[src/rtl/gelu_requant_q35_if.sv]
// Stream and control bundle for the accumulator-to-Q3.5 requantiser.
// The master side is the feeder/consumer pair and the slave side is the requantiser.
interface gelu_requant_q35_if #(
  parameter int unsigned ACC_W   = 24,
  parameter int unsigned MULT_W  = 16,
  parameter int unsigned SHIFT_W = 5,
  parameter int unsigned CNT_W   = 16
);
  logic [MULT_W-1:0]  cfg_mult;
  logic [SHIFT_W-1:0] cfg_shift;
  logic               in_valid;
  logic               in_ready;
  logic [ACC_W-1:0]   acc_in;
  logic               out_valid;
  logic               out_ready;
  logic [7:0]         y_q35;
  logic               sat_flag;
  logic [CNT_W-1:0]   sat_count;
  logic               sat_clr;

  modport master (
    output cfg_mult, cfg_shift, in_valid, acc_in, out_ready, sat_clr,
    input  in_ready, out_valid, y_q35, sat_flag, sat_count
  );

  modport slave (
    input  cfg_mult, cfg_shift, in_valid, acc_in, out_ready, sat_clr,
    output in_ready, out_valid, y_q35, sat_flag, sat_count
  );
endinterface

[src/rtl/gelu_requant_q35.sv]
// Requantises signed MAC accumulators to saturated Q3.5 codes for the GELU stage.
// Stage 1 multiplies, stage 2 rounds/shifts/clamps; both stages stall under backpressure.
module gelu_requant_q35 #(
  parameter int unsigned ACC_W   = 24,
  parameter int unsigned MULT_W  = 16,
  parameter int unsigned SHIFT_W = 5,
  parameter int unsigned CNT_W   = 16
) (
  input  logic                  clk,
  input  logic                  reset,
  gelu_requant_q35_if.slave     bus
);

  localparam int unsigned PROD_W = ACC_W + MULT_W + 1;
  localparam int unsigned EXT_W  = PROD_W + 1;
  localparam logic signed [EXT_W-1:0] Y_MAX = {{(EXT_W-8){1'b0}}, 8'h7f};
  localparam logic signed [EXT_W-1:0] Y_MIN = {{(EXT_W-8){1'b1}}, 8'h80};

  logic                      w_s1_adv;
  logic                      w_s2_adv;
  logic                      w_in_fire;
  logic                      w_out_fire;
  logic signed [PROD_W-1:0]  w_acc_ext;
  logic signed [PROD_W-1:0]  w_mult_ext;
  logic signed [PROD_W-1:0]  w_prod;
  logic signed [EXT_W-1:0]   w_rnd;
  logic signed [EXT_W-1:0]   w_sum;
  logic signed [EXT_W-1:0]   w_shr;
  logic [7:0]                w_y;
  logic                      w_sat;

  logic                      r_s1_valid;
  logic signed [PROD_W-1:0]  r_s1_prod;
  logic [SHIFT_W-1:0]        r_s1_shift;
  logic                      r_s2_valid;
  logic [7:0]                r_y;
  logic                      r_sat;
  logic [CNT_W-1:0]          r_sat_count;

  // Handshake: a stage may load when it is empty or its successor is moving.
  always_comb begin
    w_s2_adv   = !r_s2_valid || bus.out_ready;
    w_s1_adv   = !r_s1_valid || w_s2_adv;
    w_in_fire  = bus.in_valid && w_s1_adv;
    w_out_fire = r_s2_valid && bus.out_ready;
  end

  // Multiplier is zero-extended so the product is a plain signed multiply.
  always_comb begin
    w_acc_ext  = PROD_W'($signed(bus.acc_in));
    w_mult_ext = PROD_W'($signed({1'b0, bus.cfg_mult}));
    w_prod     = w_acc_ext * w_mult_ext;
  end

  // Round half up with one guard bit, arithmetic shift, then clamp to int8.
  always_comb begin
    w_rnd = '0;
    if (r_s1_shift != '0) begin
      w_rnd = EXT_W'(1) << (r_s1_shift - SHIFT_W'(1));
    end
    w_sum = {r_s1_prod[PROD_W-1], r_s1_prod} + w_rnd;
    w_shr = w_sum >>> r_s1_shift;
    w_y   = w_shr[7:0];
    w_sat = 1'b0;
    if (w_shr > Y_MAX) begin
      w_y   = 8'h7f;
      w_sat = 1'b1;
    end else if (w_shr < Y_MIN) begin
      w_y   = 8'h80;
      w_sat = 1'b1;
    end
  end

  always_ff @(posedge clk) begin
    if (reset) begin
      r_s1_valid  <= 1'b0;
      r_s1_prod   <= '0;
      r_s1_shift  <= '0;
      r_s2_valid  <= 1'b0;
      r_y         <= '0;
      r_sat       <= 1'b0;
      r_sat_count <= '0;
    end else begin
      if (w_s1_adv) begin
        r_s1_valid <= bus.in_valid;
        if (w_in_fire) begin
          r_s1_prod  <= w_prod;
          r_s1_shift <= bus.cfg_shift;
        end
      end
      if (w_s2_adv) begin
        r_s2_valid <= r_s1_valid;
        if (r_s1_valid) begin
          r_y   <= w_y;
          r_sat <= w_sat;
        end
      end
      // Clear wins over a same-edge increment; the count sticks at all-ones.
      if (bus.sat_clr) begin
        r_sat_count <= '0;
      end else if (w_out_fire && r_sat && (r_sat_count != '1)) begin
        r_sat_count <= r_sat_count + CNT_W'(1);
      end
    end
  end

  assign bus.in_ready  = w_s1_adv;
  assign bus.out_valid = r_s2_valid;
  assign bus.y_q35     = r_y;
  assign bus.sat_flag  = r_sat;
  assign bus.sat_count = r_sat_count;

endmodule

[src/flat_wrapper.sv]
// flat-port wrapper written by rule: the top's interface ports become plain ports
module gelu_requant_q35_flat 
#(
  parameter int unsigned ACC_W   = 24,
  parameter int unsigned MULT_W  = 16,
  parameter int unsigned SHIFT_W = 5,
  parameter int unsigned CNT_W   = 16
)
  (clk, reset, bus_cfg_mult, bus_cfg_shift, bus_in_valid, bus_acc_in, bus_out_ready, bus_sat_clr, bus_in_ready, bus_out_valid, bus_y_q35, bus_sat_flag, bus_sat_count);
  gelu_requant_q35_if #(.ACC_W(ACC_W), .MULT_W(MULT_W), .SHIFT_W(SHIFT_W), .CNT_W(CNT_W)) bus_i ();
  input  logic clk;
  input  logic reset;
  input wire logic [$bits(bus_i.cfg_mult)-1:0] bus_cfg_mult;
  input wire logic [$bits(bus_i.cfg_shift)-1:0] bus_cfg_shift;
  input wire logic [$bits(bus_i.in_valid)-1:0] bus_in_valid;
  input wire logic [$bits(bus_i.acc_in)-1:0] bus_acc_in;
  input wire logic [$bits(bus_i.out_ready)-1:0] bus_out_ready;
  input wire logic [$bits(bus_i.sat_clr)-1:0] bus_sat_clr;
  output wire logic [$bits(bus_i.in_ready)-1:0] bus_in_ready;
  output wire logic [$bits(bus_i.out_valid)-1:0] bus_out_valid;
  output wire logic [$bits(bus_i.y_q35)-1:0] bus_y_q35;
  output wire logic [$bits(bus_i.sat_flag)-1:0] bus_sat_flag;
  output wire logic [$bits(bus_i.sat_count)-1:0] bus_sat_count;
  assign bus_i.cfg_mult = bus_cfg_mult;
  assign bus_i.cfg_shift = bus_cfg_shift;
  assign bus_i.in_valid = bus_in_valid;
  assign bus_i.acc_in = bus_acc_in;
  assign bus_i.out_ready = bus_out_ready;
  assign bus_i.sat_clr = bus_sat_clr;
  assign bus_in_ready = bus_i.in_ready;
  assign bus_out_valid = bus_i.out_valid;
  assign bus_y_q35 = bus_i.y_q35;
  assign bus_sat_flag = bus_i.sat_flag;
  assign bus_sat_count = bus_i.sat_count;
  gelu_requant_q35 #(.ACC_W(ACC_W), .MULT_W(MULT_W), .SHIFT_W(SHIFT_W), .CNT_W(CNT_W)) u_core (.clk(clk), .reset(reset), .bus(bus_i));
endmodule
[config.mk]
export PLATFORM = ihp-sg13g2
export DESIGN_NAME = gelu_requant_q35_flat
export DESIGN_NICKNAME = d
export VERILOG_FILES = /design/src/rtl/gelu_requant_q35_if.sv /design/src/rtl/gelu_requant_q35.sv /design/src/flat_wrapper.sv
export SDC_FILE = /design/constraint.sdc
export NUM_CORES = 1
export LEC_CHECK = 0
export BUFFER_PORTS_ARGS = -buffer_cell sg13g2_buf_2
export CORE_AREA = 22 22 381 473
export DETAILED_ROUTE_END_ITERATION = 16
export DIE_AREA = 0 0 403 495
export PLACE_DENSITY = 0.45
export SLEW_MARGIN = 10
export SYNTH_ARGS = -nofsm -noshare
export SYNTH_HDL_FRONTEND = slang
export SYNTH_SLANG_ARGS = --single-unit
export TNS_END_PERCENT = 1
[constraint.sdc]
create_clock -name clk -period 5.3 [get_ports clk]
set_clock_uncertainty 0.2 [all_clocks]
set_input_delay 0.53 -clock clk [delete_from_list [all_inputs] [get_ports clk]]
set_output_delay 0.53 -clock clk [all_outputs]
set_load 0.05 [all_outputs]
==> results of run 1 <==
==> synthesized netlist by cell type, types with 48 or more instances <==
| master | n |
|---|---|
| a21o_1 | 83 |
| a21oi_1 | 335 |
| a22oi_1 | 91 |
| and2_1 | 127 |
| buf_1 | 335 |
| buf_2 | 68 |
| dfrbpq_1 | 73 |
| inv_1 | 145 |
| mux2_1 | 48 |
| nand2_1 | 805 |
| nand2b_1 | 134 |
| nand3_1 | 99 |
| nand4_1 | 49 |
| nor2_1 | 384 |
| nor2b_1 | 76 |
| nor3_1 | 98 |
| o21ai_1 | 508 |
| or2_1 | 121 |
| xnor2_1 | 581 |
| xor2_1 | 223 |
==> flip-flops by register name, summed over array words and instances, names as in the netlist <==
signal and cells:
u_core.r_s1_shift 5, u_core.bus.out_valid 1, u_core.bus.y_q35 8, u_core.bus.sat_count 16, u_core.r_s1_valid 1, u_core.bus.sat_flag 1, u_core.r_s1_prod 41
==> stage by stage <==
stage          instance area [µm²]  TNS [ns]
2_1_floorplan                48400         0
3_3_place_gp                 52000     -1.06
3_5_place_dp                 52000     -1.32
4_1_cts                      52800         0
5_1_grt                      53300     -1.56
6_report                     53300         0
==> placed cells by master, fill, tap and decap left out, types with 2 or more instances in the layout <==
cell type / netlist / routed
tiehi: 1 / 73
nand4_1: 49 / 49
nor4_1: 14 / 14
a21o_1: 83 / 83
buf_8: 22 / 23
mux4_1: 9 / 9
a21oi_2: 7 / 9
or4_1: 2 / 2
xnor2_1: 581 / 581
a221oi_1: 46 / 46
a22oi_1: 91 / 91
dfrbpq_1: 73 / 72
nor2b_1: 76 / 73
buf_4: 26 / 20
or3_1: 9 / 9
buf_1: 335 / 805
inv_1: 145 / 151
nor3_2: 2 / 7
nor3_1: 98 / 93
nand2b_1: 134 / 134
nand2_1: 805 / 799
and2_1: 127 / 127
o21ai_1: 508 / 508
a21oi_1: 335 / 333
nor2b_2: 0 / 3
buf_16: 1 / 19
nand2_2: 7 / 13
nor2_1: 384 / 381
xor2_1: 223 / 223
nand3_1: 99 / 99
nand3b_1: 27 / 27
nor2_2: 2 / 5
or2_1: 121 / 120
and4_1: 6 / 6
and3_1: 17 / 17
mux2_1: 48 / 48
buf_2: 68 / 135
==> worst max-delay path: cells and delay by family <==
| kind | cells | cell delay (ns) |
|---|---|---|
| AO/OA/AOI/OAI | 18 | 2.22 |
| XOR/XNOR | 4 | 0.69 |
| buffers and inverters | 6 | 0.64 |
| AND/OR/NAND/NOR | 10 | 0.96 |
==> cells by family (layout without fill, tap and decap cells) <==
kind of cell / count (synthesis) / after routing / share of synthesized area
other: 1 / 73 / 0.000152
buffers and inverters: 597 / 1154 / 0.0998
xor gates and xnor gates: 804 / 804 / 0.244
DFF: 73 / 73 / 0.0747
AOI/OAI and AO/OA: 1070 / 1070 / 0.218
and+or+nand+nor: 1980 / 1980 / 0.338
muxes: 57 / 57 / 0.0253
==> path summary, 6_finish.rpt <==
path                             start                   end  slack, ns  cells past startpoint
hold reg to reg    u_core.bus.y_q35[1]   u_core.bus.y_q35[1]       0.07                      2
setup reg to reg  u_core.r_s1_shift[2]   u_core.bus.y_q35[4]       0.35                     30
hold / removal     u_core.bus.y_q35[1]   u_core.bus.y_q35[1]       0.07                      2
setup / recovery       bus_cfg_mult[3]  u_core.r_s1_prod[38]       0.20                     38
==> power by group through the flow <==
stage	Clock (mW)	Sequential (mW)	Combinational, mW
detailed placement	0	1.05	10.9
global placement	0	1.05	10.8
CTS	0.711	1.05	10.9
finish	0.693	1.04	10.9
global route	0.738	1.06	12.3
floorplan	0	0.988	8.27
==> repair_timing <==
action                     4_1_cts  5_1_grt
setup endpoints to repair        2       20
setup buffers                    1       27
resized for setup                0       56
cloned                           0        0
pin swaps                        1       60
==> layer usage <==
layer	global-route usage	vias to the layer above	routed length [µm]
Metal1	-	16200	-
Metal3	0.117	513	49700
Metal4	0.00107	3	4100
Metal5	0	-	28
Metal2	0.194	13400	64500
==> area by class of cell <==
class                   instances  share of cell area
multi-input cells            3911               0.743
repair buffers                985               0.150
flip-flops and latches         73              0.0671
clock inverters                 7            0.000714
inverters                     145              0.0148
tie cells                      73             0.00993
clock buffers                  17              0.0145
==> impl_results.md, run 1 <==
- Buffer cell driving the clock tree root: buf_16
- I/O pin count: 77
- Sequential cell fraction of total power: 0.083
- Final core utilization: 0.331
- Max Buffers Root-to-Sink: 2
- Net Sw Frac: 0.500
- Post-detailed-route wirelength per cell: ~23 µm
- Die Outline Area: roughly 200000 µm²
- Layout-stage area growth over the synthesis result: 11.3%
- Number of hold buffers added after CTS: 0
- Standard cell core area: roughly 160000 µm²
- Number of nets in the layout: 5256
- PortBufs: 76
- Delay of the slowest critical-path stage: approximately 0.24 ns
- Number of antenna violations at the first check in global routing: 0
- Gate Count Post-Synth: about 4.6k
- Number of max-fanout violations in the final report: 1
- CTS H-tree depth: 4
- Critical Path End Type: register
- Post-Route Hold Slack: between 0.07 and 0.08 ns
- Slew Viols, Final: 0
- Power density of the placed cells: 236 nW/µm²
- Number of well taps: 0
- Cell type of the slowest stage on the worst timing path: xnor2_1
- Yosys Warn Count: 1
- Violations in the final reports: max-fanout violations
- Skew-Pair Late Insertion Delay: 0.23 ns
- Max-cap violations: 0
- Tightest Hold Check Type: reg2reg
- Largest net degree at the start of global routing: 17
- Run status: finished with violations
- Count of final hold-check violations: 0
- Die height: 495 µm
- Post-detailed-routing wire length: about 120000 µm
- Maximum fanout along the worst path: 8
- Clock-pin slew on the worst setup and hold paths: roughly 0.02 ns
- CTS tree: done
- Static power due to leakage: roughly 7000 nW
- Multi-input gate area: 39600 µm²
- Post-DP HPWL: 103000 µm
- Total CTS buffers: 17
- Number of DRC violations after detailed-routing iteration 0: around 1.4k
- Arrival time worst endpoint: ~5 ns
- Max IR drop VDD: ~25000 µV
- Setup repair after global routing missed its margin: true
- Slew headroom: 0.835
- Synth area leaders: xnor2_1 18%, nand2_1 12%, o21ai_1 9.6%
- Fraction of the cycle the final worst path needs: 0.963
- Overall power after layout: around 13 mW
- DRC violations left: 0
- Total global routing track utilization: 0.0761
- Power Internal: 6.30 mW
- Post-synthesis area per instance: roughly 10 µm²
- Effective utilization at floorplan: 0.297
- Post-DR vias/cell: slightly below 6
- Diodes inserted: 0
- Via count of the first global-routing pass: between 20k and 30k
- Netlist Area Pre-Place: approximately 48000 µm²
- Relative contribution of the clock network to total power: 0.055
- Area share of the largest cell type after synthesis: 0.176
- Wire length of the first global-routing pass: about 190000 µm
- Maximum clock frequency: approximately 200 MHz
- Data required time of the critical path: approximately 5.2 ns
- Tightest Pin Transition: around 0.41 ns
- GRT overflow: 0
- Pre-CTS setup slack: -0.267 ns
- Storage cell area: roughly 3600 µm²
- Power spent charging and discharging nets: between 6 and 7 mW
- Setup crit start kind: primary input
- Smallest setup slack after layout: a little under 0.2 ns
- Final period demand of the worst path: around 5 ns
- Vias: between 30k and 40k
- TritonCTS sink count: 73
- Fraction of layout instances using a drive strength above 1: 0.0457
- Relative contribution of combinational cells to total power: 0.862
- DRT antenna net count: 0
- Global placement routability congestion: ~0.47
- Cell row count: 119
- Count of final setup violators: 0
- Portion of the post-synthesis area used by sequential elements: 0.0747
- Cell with the most instances on the worst path: o21ai_1
- Number of fill cells: between 10k and 15k
- Distinct cells, synth: 37
- Crit path kind: in2reg
- Number of flip-flops and latches in the synthesized netlist: between 70 and 80
- Top flip-flop cell by instance count after synthesis: dfrbpq_1
- Most area-hungry cell type in the Yosys netlist: xnor2_1
- Post-Layout Cell Count: between 5k and 6k
- Die span in x: about 400 µm
- Router iterations before antenna repair: 5
- # placed instances: about 5.2k
(Power assumes the default switching activity.)
==> run 2, diff against run 1 <==
==> constraint.sdc (replaced) <==
create_clock -name clk -period 4.4 [get_ports clk]
set_clock_uncertainty 0.2 [all_clocks]
set_input_delay 0.44 -clock clk [delete_from_list [all_inputs] [get_ports clk]]
set_output_delay 0.44 -clock clk [all_outputs]
set_load 0.05 [all_outputs]
==> run 2 against run 1 <==
The flow finishes with violations (max-fanout violations, negative setup slack); register-to-register slack got worse by 0.70 ns; cell count increased by 17%; global-route usage is 0.41 points higher.
==> impl_results.md, run 2 (synthesis gave the netlist of run 1 again) <==
- Fraction of the cycle the final worst path needs: 1.16
- Data required time of the critical path: 4.30 ns
- Final Instance Area: ~60000 µm²
- Fraction of layout instances using a drive strength above 1: 0.0625
- Number of well taps: 0
- Post-detailed-route wirelength per cell: slightly above 20 µm
- Crit path kind: in2reg
- Cell type of the slowest stage on the worst timing path: a221oi_1
- Total global routing track utilization: 0.0802
- DRT antenna net count: 0
- Cell with the most instances on the worst path: o21ai_1
- Number of nets in the layout: between 6k and 7k
- CTS H-tree depth: 4
- Skew-Pair Late Insertion Delay: ~0.23 ns
- Smallest setup slack after layout: -0.714 ns
- Run status: finished with violations
- Max IR drop VDD: 13300 µV
- DRC violations left: 0
- Tightest Pin Transition: roughly 0.38 ns
- Count of final hold-check violations: 0
- Post-DP HPWL: 110000 µm
- GRT overflow: 0
- Setup repair after global routing missed its margin: true
- I/O pin count: 77
- Count of final setup violators: 25
- Die Outline Area: around 200000 µm²
- Cell row count: roughly 120
- Effective utilization at floorplan: 0.297
- Overall power after layout: 17.4 mW
- Power density of the placed cells: between 200 and 300 nW/µm²
- Static power due to leakage: between 6000 and 7000 nW
- Arrival time worst endpoint: around 5.0 ns
- Via count of the first global-routing pass: around 32k
- Number of fill cells: 11.2k
- Number of max-fanout violations in the final report: 1
- Maximum clock frequency: roughly 200 MHz
- Clock-pin slew on the worst setup and hold paths: ~0.030 ns
- Total buffers and inverters traversed by the critical path: 9
- Critical Path End Type: register
- Most common library cell in the layout ignoring fill and taps: buf_1
- Slew Viols, Final: 0
- Wire length of the first global-routing pass: between 150000 and 200000 µm
- Crit-path leading delay family: compound AO/OA/AOI/OAI gates
- Number of antenna violations at the first check in global routing: 0
- Number of hold buffers added after CTS: 0
- Diodes inserted: 0
- Post-detailed-routing wire length: about 130000 µm
- Vias: roughly 33k
- Commonest cells after routing, fill and taps aside: 1597 x buf_1, 787 x nand2_1, 581 x xnor2_1
- Total CTS buffers: 17
- Flip-flop count of the largest register after layout: around 40
- Final period demand of the worst path: 5.11 ns
- Number of DRC violations after detailed-routing iteration 0: ~1.5k
- Largest Register: u_core.r_s1_prod
- Violations in the final reports: max-fanout violations, negative setup slack
- Router iterations before antenna repair: 5
- Post-DR vias/cell: 5.38
- Largest net degree at the start of global routing: 17
- Maximum fanout along the worst path: 7
- Summed negative setup slack over all endpoints: -9.98 ns
- Die height: 495 µm
- PortBufs: 76
- Max Buffers Root-to-Sink: 2
- Max-cap violations: 0
- Buffer cell driving the clock tree root: buf_16
- CTS tree: done
- Die span in x: 403 µm
- Layout-stage area growth over the synthesis result: 26.8%
- TritonCTS sink count: 73
- Global placement routability congestion: around 0.47
- Delay of the slowest critical-path stage: about 0.21 ns
- Slew headroom: 0.848
- Standard cell core area: between 150000 and 200000 µm²
- Tightest Hold Check Type: reg2reg
- DP Area: a little under 60000 µm²
- Setup crit start kind: primary input
## run 2: cell count changes in the layout (fill, tap and decap cells not counted), sizes merged
cell,change
buf,+903
## run 2: final cells by class
type | instances | area [µm²] | share of cell area
Clock buffer | 17 | 771 | 0.0127
Clock inverter | 7 | 38.1 | 0.000627
Inverter | 145 | 789 | 0.0130
Multi-Input combinational cell | 3911 | 39800 | 0.655
Sequential cell | 73 | 3580 | 0.0589
Tie cell | 73 | 530 | 0.00872
Timing Repair Buffer | 1888 | 15200 | 0.251
## run 2: report_power, final
part | internal [mW] | switching, mW
clock network | 0.562 | 0.274
registers | 1.15 | 0.101
logic | 7.35 | 7.96
## run 2: what timing repair did
| action | in CTS | in global routing |
|---|---|---|
| setup buffers | 31 | 68 |
| hold endpoints to repair | 0 | 0 |
| pin swaps | 27 | 116 |
| resized for setup | 11 | 122 |
| setup endpoints to repair | 23 | 28 |
## run 2: routing by layer
metal	global-route usage	part of all wire	vias to the layer above	routed length, µm
Metal1	-	-	18000	-
Metal2	0.203	0.55	14300	69800
Metal3	0.124	0.41	574	52100
Metal4	0.00147	0.034	0	4240
Metal5	0	0	-	0
## run 2: worst min-delay path: stages, from the launching register on
cell and delay (ns):
dfrbpq_1 0.17, nand2_1 0.03, nand2_1 0.04
## run 2: stage by stage
| step | instances | setup slack, ns | util | hold WS (ns) |
|---|---|---|---|---|
| finish | 6114 | -0.714 | 0.377 | 0.0766 |
| detailed placement | 5995 | -0.976 | 0.362 | 0.0720 |
| floorplan | 4654 | -0.615 | - | 0.0843 |
| global placement | 5995 | -0.866 | 0.362 | 0.0704 |
| global route | 6114 | -1.17 | 0.377 | 0.0969 |
| CTS | 6050 | -0.599 | 0.369 | 0.0792 |
## run 2: final timing paths
path                         from                    to  slack, ns  cells past startpoint
max                 bus_acc_in[2]  u_core.r_s1_prod[38]      -0.71                     41
min           u_core.bus.y_q35[4]   u_core.bus.y_q35[4]       0.08                      2
max reg2reg  u_core.r_s1_shift[1]   u_core.bus.y_q35[1]      -0.35                     35
min reg2reg   u_core.bus.y_q35[4]   u_core.bus.y_q35[4]       0.08                      2
